<file path="src/rtl/crc8_frame_tx_pkg.sv">
// Shared types and defaults for the CRC-8 framing transmitter.
// Holds the FSM state enum, the default polynomial and init value, and one CRC bit step.
package crc8_frame_tx_pkg;

  localparam logic [7:0] CRC8_POLY_DEFAULT = 8'h07;
  localparam logic [7:0] CRC8_INIT_DEFAULT = 8'h00;

  typedef enum logic [1:0] {
    WAIT_IN,
    CALC,
    SEND_DATA,
    SEND_CRC
  } state_t;

  // One MSB-first shift of the CRC register with the x^8 term implicit.
  function automatic logic [7:0] crc8_step(input logic [7:0] crc,
                                           input logic       bit_in,
                                           input logic [7:0] poly);
    logic fb;
    fb = crc[7] ^ bit_in;
    return {crc[6:0], 1'b0} ^ (fb ? poly : 8'h00);
  endfunction

endpackage

</file>
<file path="src/rtl/crc8_frame_tx_if.sv">
// Byte stream bus for crc8_frame_tx: input channel (s_*) and output channel (m_*).
// The master side feeds bytes and sinks beats; the slave side is the transmitter.
interface crc8_frame_tx_if;
  logic [7:0] s_data;
  logic       s_valid;
  logic       s_last;
  logic       s_ready;
  logic [7:0] m_data;
  logic       m_valid;
  logic       m_last;
  logic       m_ready;

  modport master (
    output s_data, s_valid, s_last, m_ready,
    input  s_ready, m_data, m_valid, m_last
  );

  modport slave (
    input  s_data, s_valid, s_last, m_ready,
    output s_ready, m_data, m_valid, m_last
  );
endinterface

</file>
<file path="src/rtl/crc8_byte_engine.sv">
// Bit-serial CRC-8 engine: a start pulse loads a byte, which is then shifted in MSB first
// over the next 8 edges; done is high during the cycle whose edge performs the 8th shift.
module crc8_byte_engine
  import crc8_frame_tx_pkg::*;
#(
  parameter logic [7:0] POLY = CRC8_POLY_DEFAULT,
  parameter logic [7:0] INIT = CRC8_INIT_DEFAULT
) (
  input  logic       clk,
  input  logic       rst_n,
  input  logic       start,
  input  logic [7:0] data,
  input  logic       clear,
  output logic [7:0] crc,
  output logic       done
);

  logic [7:0] shreg;
  logic [2:0] bit_cnt;
  logic       active;

  // The CRC only moves while a byte is being shifted, or on an explicit clear back to INIT.
  always_ff @(posedge clk or negedge rst_n) begin
    if (!rst_n) begin
      crc     <= INIT;
      shreg   <= 8'h00;
      bit_cnt <= 3'd0;
      active  <= 1'b0;
    end else if (clear) begin
      crc <= INIT;
    end else if (start) begin
      shreg   <= data;
      bit_cnt <= 3'd0;
      active  <= 1'b1;
    end else if (active) begin
      crc     <= crc8_step(crc, shreg[7], POLY);
      shreg   <= {shreg[6:0], 1'b0};
      bit_cnt <= bit_cnt + 3'd1;
      if (bit_cnt == 3'd7) begin
        active <= 1'b0;
      end
    end
  end

  assign done = active && (bit_cnt == 3'd7);

endmodule

</file>
<file path="src/rtl/crc8_frame_tx.sv">
// CRC-8 frame transmitter: echoes each payload byte after an 8-cycle bit-serial CRC update
// and appends the CRC byte (m_last = 1) after the byte that carried s_last.
module crc8_frame_tx
  import crc8_frame_tx_pkg::*;
#(
  parameter logic [7:0] POLY = CRC8_POLY_DEFAULT,
  parameter logic [7:0] INIT = CRC8_INIT_DEFAULT
) (
  input  logic                 clk,
  input  logic                 rst_n,
  crc8_frame_tx_if.slave       bus,
  output logic                 busy
);

  state_t     state;
  state_t     next_state;
  logic [7:0] data_reg;
  logic       last_reg;
  logic       start;
  logic       clear;
  logic       done;
  logic [7:0] crc;

  // The input is only ever accepted in WAIT_IN, so s_ready is implied by the state.
  assign start = (state == WAIT_IN) && bus.s_valid;

  crc8_byte_engine #(
    .POLY (POLY),
    .INIT (INIT)
  ) u_engine (
    .clk   (clk),
    .rst_n (rst_n),
    .start (start),
    .data  (bus.s_data),
    .clear (clear),
    .crc   (crc),
    .done  (done)
  );

  always_ff @(posedge clk or negedge rst_n) begin
    if (!rst_n) begin
      state    <= WAIT_IN;
      data_reg <= 8'h00;
      last_reg <= 1'b0;
    end else begin
      state <= next_state;
      if (start) begin
        data_reg <= bus.s_data;
        last_reg <= bus.s_last;
      end
    end
  end

  always_comb begin
    next_state  = state;
    bus.s_ready = 1'b0;
    bus.m_valid = 1'b0;
    bus.m_last  = 1'b0;
    bus.m_data  = 8'h00;
    busy        = 1'b1;
    clear       = 1'b0;
    case (state)
      WAIT_IN: begin
        bus.s_ready = 1'b1;
        busy        = 1'b0;
        if (bus.s_valid) begin
          next_state = CALC;
        end
      end
      CALC: begin
        if (done) begin
          next_state = SEND_DATA;
        end
      end
      SEND_DATA: begin
        bus.m_valid = 1'b1;
        bus.m_data  = data_reg;
        if (bus.m_ready) begin
          next_state = last_reg ? SEND_CRC : WAIT_IN;
        end
      end
      SEND_CRC: begin
        bus.m_valid = 1'b1;
        bus.m_data  = crc;
        bus.m_last  = 1'b1;
        if (bus.m_ready) begin
          clear      = 1'b1;
          next_state = WAIT_IN;
        end
      end
      default: begin
        next_state = WAIT_IN;
      end
    endcase
  end

endmodule

</file>
<file path="src/flat_wrapper.sv">
// flat-port wrapper written by rule: the top's interface ports become plain ports
module crc8_frame_tx_flat import crc8_frame_tx_pkg::*;
#(
  parameter logic [7:0] POLY = CRC8_POLY_DEFAULT,
  parameter logic [7:0] INIT = CRC8_INIT_DEFAULT
)
  (clk, rst_n, busy, bus_s_data, bus_s_valid, bus_s_last, bus_m_ready, bus_s_ready, bus_m_data, bus_m_valid, bus_m_last);
  crc8_frame_tx_if bus_i ();
  input  logic clk;
  input  logic rst_n;
  output logic busy;
  input wire logic [$bits(bus_i.s_data)-1:0] bus_s_data;
  input wire logic [$bits(bus_i.s_valid)-1:0] bus_s_valid;
  input wire logic [$bits(bus_i.s_last)-1:0] bus_s_last;
  input wire logic [$bits(bus_i.m_ready)-1:0] bus_m_ready;
  output wire logic [$bits(bus_i.s_ready)-1:0] bus_s_ready;
  output wire logic [$bits(bus_i.m_data)-1:0] bus_m_data;
  output wire logic [$bits(bus_i.m_valid)-1:0] bus_m_valid;
  output wire logic [$bits(bus_i.m_last)-1:0] bus_m_last;
  assign bus_i.s_data = bus_s_data;
  assign bus_i.s_valid = bus_s_valid;
  assign bus_i.s_last = bus_s_last;
  assign bus_i.m_ready = bus_m_ready;
  assign bus_s_ready = bus_i.s_ready;
  assign bus_m_data = bus_i.m_data;
  assign bus_m_valid = bus_i.m_valid;
  assign bus_m_last = bus_i.m_last;
  crc8_frame_tx #(.POLY(POLY), .INIT(INIT)) u_core (.clk(clk), .rst_n(rst_n), .bus(bus_i), .busy(busy));
endmodule
</file>
<file path="config.mk">
export PLATFORM = ihp-sg13g2
export DESIGN_NAME = crc8_frame_tx_flat
export DESIGN_NICKNAME = d
export VERILOG_FILES = /design/src/rtl/crc8_frame_tx_pkg.sv /design/src/rtl/crc8_frame_tx_if.sv /design/src/rtl/crc8_byte_engine.sv /design/src/rtl/crc8_frame_tx.sv /design/src/flat_wrapper.sv
export SDC_FILE = /design/constraint.sdc
export NUM_CORES = 1
export LEC_CHECK = 0
export BUFFER_PORTS_ARGS = -buffer_cell sg13g2_buf_2
export CORE_UTILIZATION = 40
export DETAILED_ROUTE_END_ITERATION = 10
export MAX_ROUTING_LAYER = Metal4
export PLACE_DENSITY = 0.72
export SLEW_MARGIN = 10
export SYNTH_ARGS = -nofsm -noshare
export SYNTH_HDL_FRONTEND = slang
export SYNTH_HIERARCHICAL = 1
export SYNTH_SLANG_ARGS = --single-unit
</file>
<file path="constraint.sdc">
create_clock -name clk -period 1.6 [get_ports clk]
set_input_delay 0 -clock clk [delete_from_list [all_inputs] [get_ports clk]]
set_output_delay 0 -clock clk [all_outputs]
set_load 0.05 [all_outputs]
</file>
== Word level (Yosys, flattened, before mapping) ==
Index checks and enable logic that the tools add are counted.

* Input port bits: 13
* Output and inout bits: 12
* Logic and storage cells: 53
* Bits in registers: 31

* Equal/unequal tests: 9
* $add $sub $neg: 1
* Multiplexer cells: 24
* Reduce and logical (&&, ||, !) cells: 9
* Bitwise gates (word level): 3

{| class="wikitable"
|+ Operator list
! operator !! number
|-
| $mux W8 || 5
|-
| $pmux W8 S2 || 1
|-
| $mux W2 || 5
|-
| $mux W1 || 9
|-
| $mux W3 || 3
|-
| $ne A2 B2 Y1 const B || 4
|-
| $pmux W2 S4 || 1
|-
| $xor A8 B3 Y8 || 1
|-
| $eq A2 B2 Y1 const B || 2
|-
| $reduce_and A2 Y1 || 2
|-
| $reduce_and A4 Y1 || 1
|-
| $reduce_bool A2 Y1 || 2
|-
| $add A3 B1 Y3 const B || 1
|-
| $eq A3 B3 Y1 const B || 1
|-
| $eq A2 B1 Y1 const B || 1
|-
| $logic_and A1 B1 Y1 || 2
|-
| $logic_not A2 Y1 || 1
|-
| $ne A2 B1 Y1 const B || 1
|-
| $reduce_or A2 Y1 || 1
|-
| $not A1 Y1 || 1
|-
| $xor A1 B1 Y1 || 1
|}

== Logic depth before layout (Yosys ltp) ==
Gate-level depths: netlist of run 1.

* Word-level depth: 6
* Mapped depth: 8
* Depth with buffers taken out: 6

== By module ==
The synthesis of run 1 kept the hierarchy.

{| class="wikitable"
|+ Modules (own cells, without submodules)
! module !! area each (µm²) !! cells each !! times used
|-
| crc8_byte_engine || 1803.1 || 104 || 1
|-
| crc8_frame_tx || 1094.0 || 63 || 1
|}

== Worst setup path after synthesis of run 1 ==
OpenSTA, ideal clock, no wires.

* Path type: flip-flop to flip-flop
* From: reg u_core.state[1]
* To: reg u_core.u_engine.crc[1]
* Cell stages (with the launch flop): 8
* Arrival time: 1.192 ns
* Required time: 1.479 ns
* Path slack: 0.288 ns
* Cells stage by stage: dfrbpq_1 > nor2_2 > nand2_2 > buf_8 > inv_1 > nand2b_2 > or4_1 > nand3_1

* Word-level cells in the longest chain between the ends: 4
* Elaborated cells between the ends (all ways): 8
* Classes of those cells: eq/ne (2); mux (2); reduce/logical (4)

{| class="wikitable"
|+ Ends and longest elaborated chain
! element !! RTL line !! source
|-
| start, declared || crc8_frame_tx.sv:15 || <nowiki>state_t state;</nowiki>
|-
| start signal, assigned || crc8_frame_tx.sv:46 || <nowiki>state <= next_state;</nowiki>
|-
| $logic_not A2 Y1 || crc8_frame_tx.sv:25 || <nowiki>assign start = (state == WAIT_IN) && bus.s_valid;</nowiki>
|-
| $logic_and A1 B1 Y1 || crc8_frame_tx.sv:25 ||
|-
| net u_core.start || crc8_frame_tx.sv:19 || <nowiki>logic start;</nowiki>
|-
| $ne A2 B2 Y1 (no source line) || -- ||
|-
| $reduce_and A2 Y1 (no source line) || -- ||
|-
| end signal, assigned || crc8_byte_engine.sv:36 || <nowiki>crc <= crc8_step(crc, shreg[7], POLY);</nowiki>
|-
| end, declared || crc8_byte_engine.sv:14 || <nowiki>output logic [7:0] crc,</nowiki>
|}

The timed path passes the listed nets, and every way through them passes these cells.
A chain may end at the register's enable or synchronous reset.

== Worst setup path in the final report of run 1 ==
* From: reg u_core.state[0]
* To: reg u_core.u_engine.shreg[4]

* Word-level cells in the longest chain between the ends: 4
* Elaborated cells between the ends (all ways): 8
* Classes of those cells: eq/ne (1); mux (2); bitwise (1); reduce/logical (4)

{| class="wikitable"
|+ Ends and longest elaborated chain
! element !! RTL line !! source
|-
| $logic_not A2 Y1 * || crc8_frame_tx.sv:25 ||
|-
| $logic_and A1 B1 Y1 * || crc8_frame_tx.sv:25 ||
|-
| net u_core.start || crc8_frame_tx.sv:19 ||
|-
| $reduce_bool A2 Y1 (no source line) || -- ||
|-
| $reduce_and A2 Y1 (no source line) || -- ||
|-
| end signal, assigned || crc8_byte_engine.sv:32 || <nowiki>shreg <= data;</nowiki>
|-
| end signal, assigned || crc8_byte_engine.sv:37 || <nowiki>shreg <= {shreg[6:0], 1'b0};</nowiki>
|-
| end, declared || crc8_byte_engine.sv:18 || <nowiki>logic [7:0] shreg;</nowiki>
|}

Mark *: on every way through the listed nets, which the timed path passes. The rest lies on a longest branch.

==> results of run 1 <==
==> kinds of logic (layout without fill, tap and decap cells) <==
| group | Yosys count | count (layout) | share of synthesized area, % |
|---|---|---|---|
| simple gates | 66 | 66 | 20.4 |
| compound gates | 43 | 43 | 14.3 |
| flops | 31 | 31 | 52.4 |
| buf+inv | 16 | 67 | 6.14 |
| mux | 10 | 10 | 6.26 |
| xor+xnor | 1 | 1 | 0.501 |
==> stage by stage <==
step | instances | hold slack, ns | total power [mW] | worst slack [ns]
2_1_floorplan | 167 | 0.0935 | 2.26 | 0.288
3_3_place_gp | 197 | 0.170 | 2.41 | 0.474
3_5_place_dp | 197 | 0.188 | 2.42 | 0.408
4_1_cts | 217 | 0.0117 | 2.82 | 0.400
5_1_grt | 218 | 0.0249 | 2.98 | 0.233
6_report | 218 | 0.0264 | 2.81 | 0.407
==> metal layers <==
layer	up-vias	wire (um)
Metal5	-	0
Metal4	0	90
Metal3	16	2290
Metal2	584	2710
Metal1	708	-
==> worst max path at each step <==
stage,startpoint,endpoint,slack (ns),cells after the start
after CTS,u_core/state[0],u_core/u_engine/shreg[2],0.40,7
after global routing,u_core/state[0],u_core/u_engine/shreg[1],0.23,7
after floorplan,u_core/state[1],u_core/u_engine/crc[1],0.29,7
after detailed placement,u_core/state[0],u_core/u_engine/shreg[1],0.41,7
after global placement,u_core/state[0],u_core/u_engine/shreg[3],0.47,7
final,u_core/state[0],u_core/u_engine/shreg[4],0.41,7
==> cell type report <==
type,count,area (um2)
inverter,6,32.7
multi-input combinational,120,1200
sequential,31,1520
clock inverter,1,5.44
fill,417,3620
clock buffer,9,131
timing repair buffer,51,515
==> what timing repair did <==
action,4_1_cts,5_1_grt
resized for setup,0,0
endpoints found under the setup margin,0,0
setup buffers,0,0
hold endpoints to repair,16,4
hold buffers,10,1
==> power groups by stage <==
stage | Sequential [mW] | Clock (mW) | Combinational [mW]
6_report | 1.66 | 0.380 | 0.770
5_1_grt | 1.69 | 0.426 | 0.865
4_1_cts | 1.66 | 0.387 | 0.767
3_5_place_dp | 1.67 | 0 | 0.751
3_3_place_gp | 1.67 | 0 | 0.738
2_1_floorplan | 1.62 | 0 | 0.638
==> cells in the mapped netlist <==
| cell type | n |
|---|---|
| nand3b_1 | 1 |
| nand2b_1 | 12 |
| nor2_1 | 3 |
| nor2b_1 | 3 |
| nand2_1 | 24 |
| o21ai_1 | 13 |
| nand2_2 | 1 |
| buf_2 | 4 |
| nand3_1 | 9 |
| mux2_1 | 10 |
| or4_1 | 3 |
| and2_1 | 3 |
| nor3_1 | 1 |
| nand2b_2 | 1 |
| nor2_2 | 1 |
| nor2b_2 | 3 |
| xnor2_1 | 1 |
| buf_1 | 2 |
| nand4_1 | 1 |
| inv_1 | 6 |
| buf_8 | 4 |
| a22oi_1 | 13 |
| a21oi_1 | 17 |
| dfrbpq_1 | 31 |
==> worst max-delay path: stages (launching register included) <==
cell,delay (ns)
dfrbpq_1,0.23
nor2_2,0.11
nand2_2,0.09
inv_1,0.09
buf_1,0.16
nor2b_2,0.23
a22oi_1,0.10
o21ai_1,0.05
==> flow_summary.json, run 1 <==
{
  "status": "completed",
  "slew_viol_final": 0,
  "placed_cell_area_mm2": 0.00309,
  "die_height_um": 120,
  "vias_per_cell": 6.00,
  "ff2ff_path_depth": 7,
  "worst_pin_slew_ns": 0.230,
  "grt_usage_pct": 7.47,
  "die-width_um": 120,
  "min_period_ns": 1.19,
  "crit_path_start_kind": "flop",
  "cts_sinks": 31,
  "p_int_mw": 2.05,
  "pwr-share-clk_pct": 13.5,
  "clockBufferDepth": 2,
  "insertion_delay_ns": 0.21,
  "rows": 22,
  "core_area_mm2": 0.00703,
  "grt_pass1_vias": 1422,
  "root_buffer": "buf_4",
  "cts_buffers": 9,
  "portBuffers": 24,
  "r2r_slack_ns": 0.41,
  "crit_type": "reg -> reg",
  "path_max_fanout": 8,
  "cts_tree": "done",
  "power_switching_mw": 0.758,
  "synthTopCellsByArea": "dfrbpq_1 (52%), mux2_1 (6.3%), nand2_1 (6.0%)",
  "nNetsFinal": 232,
  "fanout_violations": 0,
  "num_vias": 1308,
  "antenna_cells_inserted": 0,
  "yosys.area.top_type_share_pct": 52.4,
  "drive_gt1_share_pct": 18.3,
  "crit_required_ns": 1.69,
  "p_leak_nw": 246,
  "ys_seq_elements": 31,
  "worst_r2r_endpoint": "u_core/u_engine/shreg[4]",
  "rsz0062_at_grt": "no",
  "ys_seq_area_share_pct": 52.4,
  "globalplace.congestion": 0.566,
  "use_metal2_pct": 13.4,
  "combinationalPowerShare_pct": 27.4,
  "synth_top_area_cell": "dfrbpq_1",
  "netlist_area_mm2": 0.00290,
  "drt_pass1_iterations": 5,
  "drv_cap": 0,
  "peakVddDrop_v": 0.00705,
  "syn_nets": 180,
  "postRouteAntennaNets": 0,
  "post-route-util_pct": 48.5,
  "syn_to_final_growth_pct": 17.5,
  "fin_area_mm2": 0.00340,
  "min-delay-start": "bus_s_valid",
  "reg2reg_from": "u_core/state[0]",
  "p_per_area_mw_per_mm2": 824,
  "swShare_pct": 27.0,
  "timing.fmax_mhz": 838,
  "slew_headroom_pct": 90.8,
  "initial_core_util_pct": 41.2,
  "grt_max_degree": 9,
  "tns_ns": 0,
  "dp_hpwl_um": 3900,
  "grt_pass1_wl_um": 8550,
  "final_cell_mix": "dfrbpq_1 (31), buf_2 (25), nand2_1 (24)",
  "grt-ovfl-total": 0,
  "hold_viol": 0,
  "drt_iter0_markers": 93,
  "whs_path_depth": 3,
  "fin_worst_skew_ns": 0.00133,
  "metal4_usage_pct": 0,
  "synth_warnings": 5,
  "synthDistinctLibCells": 24,
  "clk_pin_slew_ns": 0.04,
  "fp.dieArea_mm2": 0.0144,
  "well_tap_count": 0,
  "min_path_type": "in -> reg",
  "grt.metal3_usage_pct": 8.61,
  "setup_viol": 0,
  "htree_levels": 3,
  "wire_per_inst_um": 23.3,
  "antenna_found_initial": 0,
  "grt_most_used_layer": "Metal2",
  "drc": 0,
  "p_seq_share_pct": 59.0,
  "timing.final.crit_share_pct": 74.6,
  "routed_wl_um": 5090,
  "min_to": "u_core/state[0]",
  "io-pin-count": 25,
  "layout_commonest_cell": "dfrbpq_1",
  "syn_area_per_cell_um2": 17.4,
  "end_kind": "flop",
  "critPathArrivalTime_ns": 1.28,
  "syn-instance-count": 167
}
Power figures use the tool's default switching activity.
==> run 2: changes to the inputs <==
--- a/config.mk
+++ b/config.mk
@@ -5,11 +5,12 @@
 export SDC_FILE = /design/constraint.sdc
 export NUM_CORES = 1
 export LEC_CHECK = 0
+export ABC_AREA = 1
 export BUFFER_PORTS_ARGS = -buffer_cell sg13g2_buf_2
 export CORE_UTILIZATION = 40
 export DETAILED_ROUTE_END_ITERATION = 10
 export MAX_ROUTING_LAYER = Metal4
-export PLACE_DENSITY = 0.72
+export PLACE_DENSITY = 0.75
 export SLEW_MARGIN = 10
 export SYNTH_ARGS = -nofsm -noshare
 export SYNTH_HDL_FRONTEND = slang
==> constraint.sdc (replaced) <==
create_clock -name clk -period 1.05 [get_ports clk]
set_input_delay 0 -clock clk [delete_from_list [all_inputs] [get_ports clk]]
set_output_delay 0 -clock clk [all_outputs]
set_load 0.05 [all_outputs]
==> run 2 against run 1 <==
Against the previous run: cell area rose by 9.3%; sequential power rose by 52%; clock-buffer cell count rose by 6; synthesized area rose by 0.13%; sequential share of layout area fell by 3.7 points; non-clock buffer count rose by 5; clock power rose by 79%; global-route usage rose by 0.10 points; flip-flop and latch count did not move; die area barely moved; via count rose by 12%; combinational power rose to 2.8 times the previous value; critical endpoint is now bus_m_data[0].
==> flow_summary.json, run 2 <==
{
  "status": "completed",
  "clockBufferDepth": 2,
  "postRouteAntennaNets": 0,
  "peakVddDrop_v": 0.0106,
  "fin_cells": 267,
  "timing.final.crit_share_pct": 97.9,
  "routed_wl_um": 5480,
  "cts_sinks": 31,
  "synth_ff_type": "dfrbpq_1",
  "grt_pass1_vias": 1439,
  "crit_required_ns": 1.05,
  "synthDistinctLibCells": 17,
  "fin_worst_skew_ns": 0.00559,
  "grt_usage_pct": 7.57,
  "rsz0062_at_grt": "yes",
  "syn_nets": 212,
  "post-route-util_pct": 52.9,
  "path_max_fanout": 5,
  "root_buffer": "buf_4",
  "fin_area_mm2": 0.00372,
  "syn_to_final_growth_pct": 28.2,
  "fin_ws_ns": 0.0223,
  "antenna_found_initial": 0,
  "rows": 22,
  "num_vias": 1466,
  "reg2reg_from": "u_core/state[0]",
  "setup_viol": 0,
  "worst_pin_slew_ns": 0.252,
  "cts_buffers": 9,
  "well_tap_count": 0,
  "wire_per_inst_um": 20.5,
  "fanout_violations": 0,
  "tns_ns": 0,
  "ys_seq_area_share_pct": 52.3,
  "vias_per_cell": 5.49,
  "globalplace.congestion": 0.541,
  "drv_cap": 0,
  "antenna_cells_inserted": 0,
  "cts_tree": "done",
  "ff2ff_path_depth": 8,
  "syn-instance-count": 199,
  "fp.dieArea_mm2": 0.0144,
  "grt_pass1_wl_um": 8520,
  "ys_seq_elements": 31,
  "p_per_area_mw_per_mm2": 1430,
  "timing.fmax_mhz": 973,
  "critPathArrivalTime_ns": 1.03,
  "grt-ovfl-total": 0,
  "placed_cell_area_mm2": 0.00320,
  "die_height_um": 120,
  "htree_levels": 3,
  "portBuffers": 24,
  "initial_core_util_pct": 41.3,
  "yosys.cell_count.top_type": "nand2_1",
  "power_mw": 5.33,
  "end_kind": "output pin",
  "insertion_delay_ns": 0.22,
  "place_ws_ns": 0.0301,
  "dp_hpwl_um": 4110,
  "r2r_slack_ns": 0.04,
  "crit_path_start_kind": "flop",
  "dp_cells": 237,
  "drive_gt1_share_pct": 29.2,
  "synthTopCellsByArea": "dfrbpq_1 (52%), nand2_1 (11%), o21ai_1 (9.7%)",
  "drc": 0,
  "netlist_area_mm2": 0.00290,
  "slew_headroom_pct": 89.9,
  "p_leak_nw": 229,
  "min_path_type": "in -> reg",
  "drt_pass1_iterations": 4,
  "min_period_ns": 1.03,
  "core_area_mm2": 0.00703,
  "clk_pin_slew_ns": 0.04,
  "startpoint": "u_core/state[0]",
  "grt_max_degree": 9,
  "io-pin-count": 25,
  "synthTopCellsByCount": "nand2_1 (44), dfrbpq_1 (31), inv_1 (31), o21ai_1 (31), nor2_1 (18)",
  "worst_r2r_endpoint": "u_core/u_engine/shreg[7]",
  "hold_viol": 0,
  "nNetsFinal": 275,
  "yosys.area.top_type_share_pct": 52.3,
  "endpoint": "bus_m_data[0]",
  "synth_warnings": 5,
  "slew_viol_final": 0,
  "crit_type": "reg -> out",
  "drt_iter0_markers": 50,
  "layout_commonest_cell": "nand2_1",
  "die-width_um": 120,
  "timing.hold.ws_ns": 0.0259,
  "syn_area_per_cell_um2": 14.6,
  "synth_top_area_cell": "dfrbpq_1",
  "final_cell_mix": "nand2_1 (41), o21ai_1 (31), inv_1 (30)"
}
## run 2: cell types whose count changed in the layout (fill, tap and decap cells not counted), sizes merged, moves of 4 or more
cell,previous run,this run
nor2,4,22
mux2,10,0
buf,49,61
nand2b,13,1
nand2,25,48
inv,7,38
o21ai,13,31
nor2b,6,2
a22oi,13,0
## run 2: how the worst min path moves through the flow
stage                 from                 end  slack, ns  cells past startpoint
3_5_place_dp    bus_s_last     u_core/last_reg       0.18                      3
3_3_place_gp    bus_s_last     u_core/last_reg       0.18                      3
5_1_grt        bus_m_ready     u_core/state[1]       0.03                      4
6_report       bus_m_ready     u_core/state[1]       0.03                      4
4_1_cts        bus_m_ready     u_core/state[1]       0.03                      4
2_1_floorplan        rst_n  u_core/data_reg[0]        0.1                      0
## run 2: critical path: stages, from the launching register on
cell and delay (ns):
dfrbpq_2 0.21, buf_8 0.08, nand2b_2 0.13, buf_8 0.10, o21ai_1 0.12, buf_4 0.17
## run 2: cell type report
type / instances / area, um2
fillers: 411 / 3310
flip-flops and latches: 31 / 1520
multi-input cells: 127 / 1130
repair buffers: 56 / 646
inverters: 37 / 238
clock buffers: 15 / 174
clock inverters: 1 / 5.44
## run 2: routing by layer
| layer | up-vias | global-route usage, % | wire length [um] | part of all wire (%) |
|---|---|---|---|---|
| Metal1 | 780 | - | - | - |
| Metal5 | - | - | 0 | 0 |
| Metal4 | 0 | 0 | 136 | 2.5 |
| Metal2 | 655 | 13.4 | 2930 | 53 |
| Metal3 | 31 | 8.86 | 2410 | 44 |
## run 2: kinds of logic after synthesis
| family | after synthesis | synth area share [%] |
|---|---|---|
| compound gates | 46 | 16.1 |
| buf+inv | 41 | 9.63 |
| flops | 31 | 52.3 |
| simple gates | 81 | 22.0 |
## run 2: where the power goes
group	switching (mW)	internal [mW]	total (mW)
combinational	1.32	0.799	2.12
clock	0.301	0.380	0.681
sequential	0.178	2.35	2.53
## run 2: what timing repair did
action                                 in CTS  in global routing
setup buffers                               0                  4
gates resized for setup                     6                 23
cloned                                      0                  0
hold buffers                               10                  0
endpoints found under the hold margin      12                  0
setup endpoints to repair                   6                 31
pin swaps                                   0                  6
==> run 3: changes to the inputs <==
--- a/config.mk
+++ b/config.mk
@@ -7,10 +7,10 @@
 export LEC_CHECK = 0
 export ABC_AREA = 1
 export BUFFER_PORTS_ARGS = -buffer_cell sg13g2_buf_2
-export CORE_UTILIZATION = 40
+export CORE_UTILIZATION = 46
 export DETAILED_ROUTE_END_ITERATION = 10
 export MAX_ROUTING_LAYER = Metal4
-export PLACE_DENSITY = 0.75
+export PLACE_DENSITY = 0.82
 export SLEW_MARGIN = 10
 export SYNTH_ARGS = -nofsm -noshare
 export SYNTH_HDL_FRONTEND = slang
==> run 3 against run 2 <==
Against the previous run: cell area fell by 3.1%; die area fell by 9.3%; clock power fell by 3%; clock skew fell by 0.0014 ns; flip-flop and latch count did not move; worst setup slack improved by 0.057 ns; clock-buffer cell count did not move; highest routed layer unchanged; wire length fell by 4.1%; largest power group unchanged; final cell count fell by 1.1%; critical endpoint is now u_core/u_engine/shreg[1]; critical path depth rose by 5.
==> flow_summary.json, run 3 (synthesized netlist as in run 2, its figures left out) <==
{
  "rows": 20,
  "num_vias": 1451,
  "reg2reg_from": "u_core/state[1]",
  "nNetsFinal": 272,
  "grt_pass1_vias": 1497,
  "grt_max_degree": 9,
  "timing.final.crit_share_pct": 92.4,
  "vias_per_cell": 5.50,
  "critPathMaxStageDelay_ns": 0.21,
  "syn_to_final_growth_pct": 24.2,
  "insertion_delay_ns": 0.21,
  "fanout_violations": 0,
  "drv_cap": 0,
  "drive_gt1_share_pct": 25.4,
  "crit_required_ns": 1.14,
  "timing.fmax_mhz": 1030,
  "globalplace.congestion": 0.575,
  "clockBufferDepth": 2,
  "place_ws_ns": -0.0169,
  "placed_cell_area_mm2": 0.00319,
  "antenna_cells_inserted": 0,
  "critPathSlowestCell": "dfrbpq_2",
  "setup_viol": 0,
  "layout_commonest_cell": "nand2_1",
  "die-width_um": 114,
  "wire_per_inst_um": 19.9,
  "slew_headroom_pct": 90.1,
  "final_cell_mix": "nand2_1 (43), inv_1 (31), o21ai_1 (31)",
  "htree_levels": 3,
  "critPathArrivalTime_ns": 1.06,
  "grt_pass1_wl_um": 8460,
  "slew_viol_final": 0,
  "status": "completed",
  "crit_chain": "nor2_2 -> nand2_2 -> inv_8 -> inv_4 -> nor2_2 -> inv_2 -> nand2_2 -> buf_4 -> nand2_1 -> o21ai_1",
  "drt_iter0_markers": 81,
  "grt_usage_pct": 8.20,
  "peakVddDrop_v": 0.00912,
  "crit_type": "reg -> reg",
  "core_area_mm2": 0.00595,
  "portBuffers": 24,
  "drc": 0,
  "well_tap_count": 0,
  "end_kind": "flop",
  "tns_ns": 0,
  "fin_ws_ns": 0.0794,
  "cts_sinks": 31,
  "drt_pass1_iterations": 4,
  "clk_pin_slew_ns": 0.04,
  "fp.dieArea_mm2": 0.0131,
  "startpoint": "u_core/state[1]",
  "cts_buffers": 9,
  "path_max_fanout": 7,
  "p_per_area_mw_per_mm2": 1430,
  "die_height_um": 114,
  "rsz0062_at_grt": "no",
  "postRouteAntennaNets": 0,
  "min_period_ns": 0.971,
  "dp_hpwl_um": 3910,
  "routed_wl_um": 5250,
  "cts_tree": "done",
  "fin_worst_skew_ns": 0.00420,
  "grt-ovfl-total": 0,
  "antenna_found_initial": 0,
  "crit_path_start_kind": "flop",
  "min_path_type": "in -> async",
  "worst_pin_slew_ns": 0.249,
  "initial_core_util_pct": 48.8,
  "root_buffer": "buf_4",
  "io-pin-count": 25,
  "p_leak_nw": 170,
  "fin_area_mm2": 0.00360,
  "hold_viol": 0
}
## run 3: final cells by class
class / instances / area [um2]
Sequential cell: 31 / 1520
Clock inverter: 1 / 5.44
Clock buffer: 15 / 174
Fill cell: 318 / 2350
Inverter: 37 / 229
Multi-Input combinational cell: 127 / 1120
Timing Repair Buffer: 53 / 557
## run 3: worst paths after layout
| path | depth (start not counted) | end | slack, ns |
|---|---|---|---|
| min in group clk | 4 | u_core/state[1] | 0.05 |
| worst max register to register | 10 | u_core/u_engine/shreg[1] | 0.08 |
| worst max-delay path | 10 | u_core/u_engine/shreg[1] | 0.08 |
| worst min register to register | 2 | u_core/data_reg[1] | 0.30 |
| worst min-delay path | 1 | u_core/u_engine/shreg[1] | 0.04 |
| max in group asynchronous | 2 | u_core/last_reg | 0.69 |
## run 3: critical path, delay by kind of cell, from the launching register on
family                 cells  cell delay (ns)
and+or+nand+nor            5             0.36
buffers and inverters      4             0.24
DFF                        1             0.21
AOI/OAI and AO/OA          1             0.05
## run 3: stage by stage
step	util [%]	instances	total power [mW]	hold WS, ns
detailed placement	53.6	235	4.36	0.189
floorplan	-	199	3.90	0.0970
global placement	53.6	235	4.32	0.181
finish	60.5	264	5.14	0.0414
global route	60.5	264	5.48	0.0245
CTS	59.6	260	5.11	0.0268
## run 3: what timing repair did
item | in CTS | in global routing
gates resized for setup | 7 | 7
hold endpoints to repair | 10 | 0
setup buffers | 0 | 4
cloned | 0 | 0
hold buffers | 9 | 0
pin swaps | 0 | 2
setup endpoints to repair | 14 | 20
## run 3: where the power goes
group / internal [mW] / switching [mW] / total [mW]
clock: 0.380 / 0.281 / 0.661
sequential: 2.35 / 0.172 / 2.53
combinational: 0.682 / 1.28 / 1.96
## run 3: layer usage
layer / vias up / wire length [um] / global-route usage, % / part of all wire, %
Metal5: - / 0 / - / 0
Metal4: 0 / 232 / 0 / 4.4
Metal3: 44 / 2360 / 9.94 / 45
Metal2: 636 / 2660 / 14.1 / 51
Metal1: 771 / - / - / -
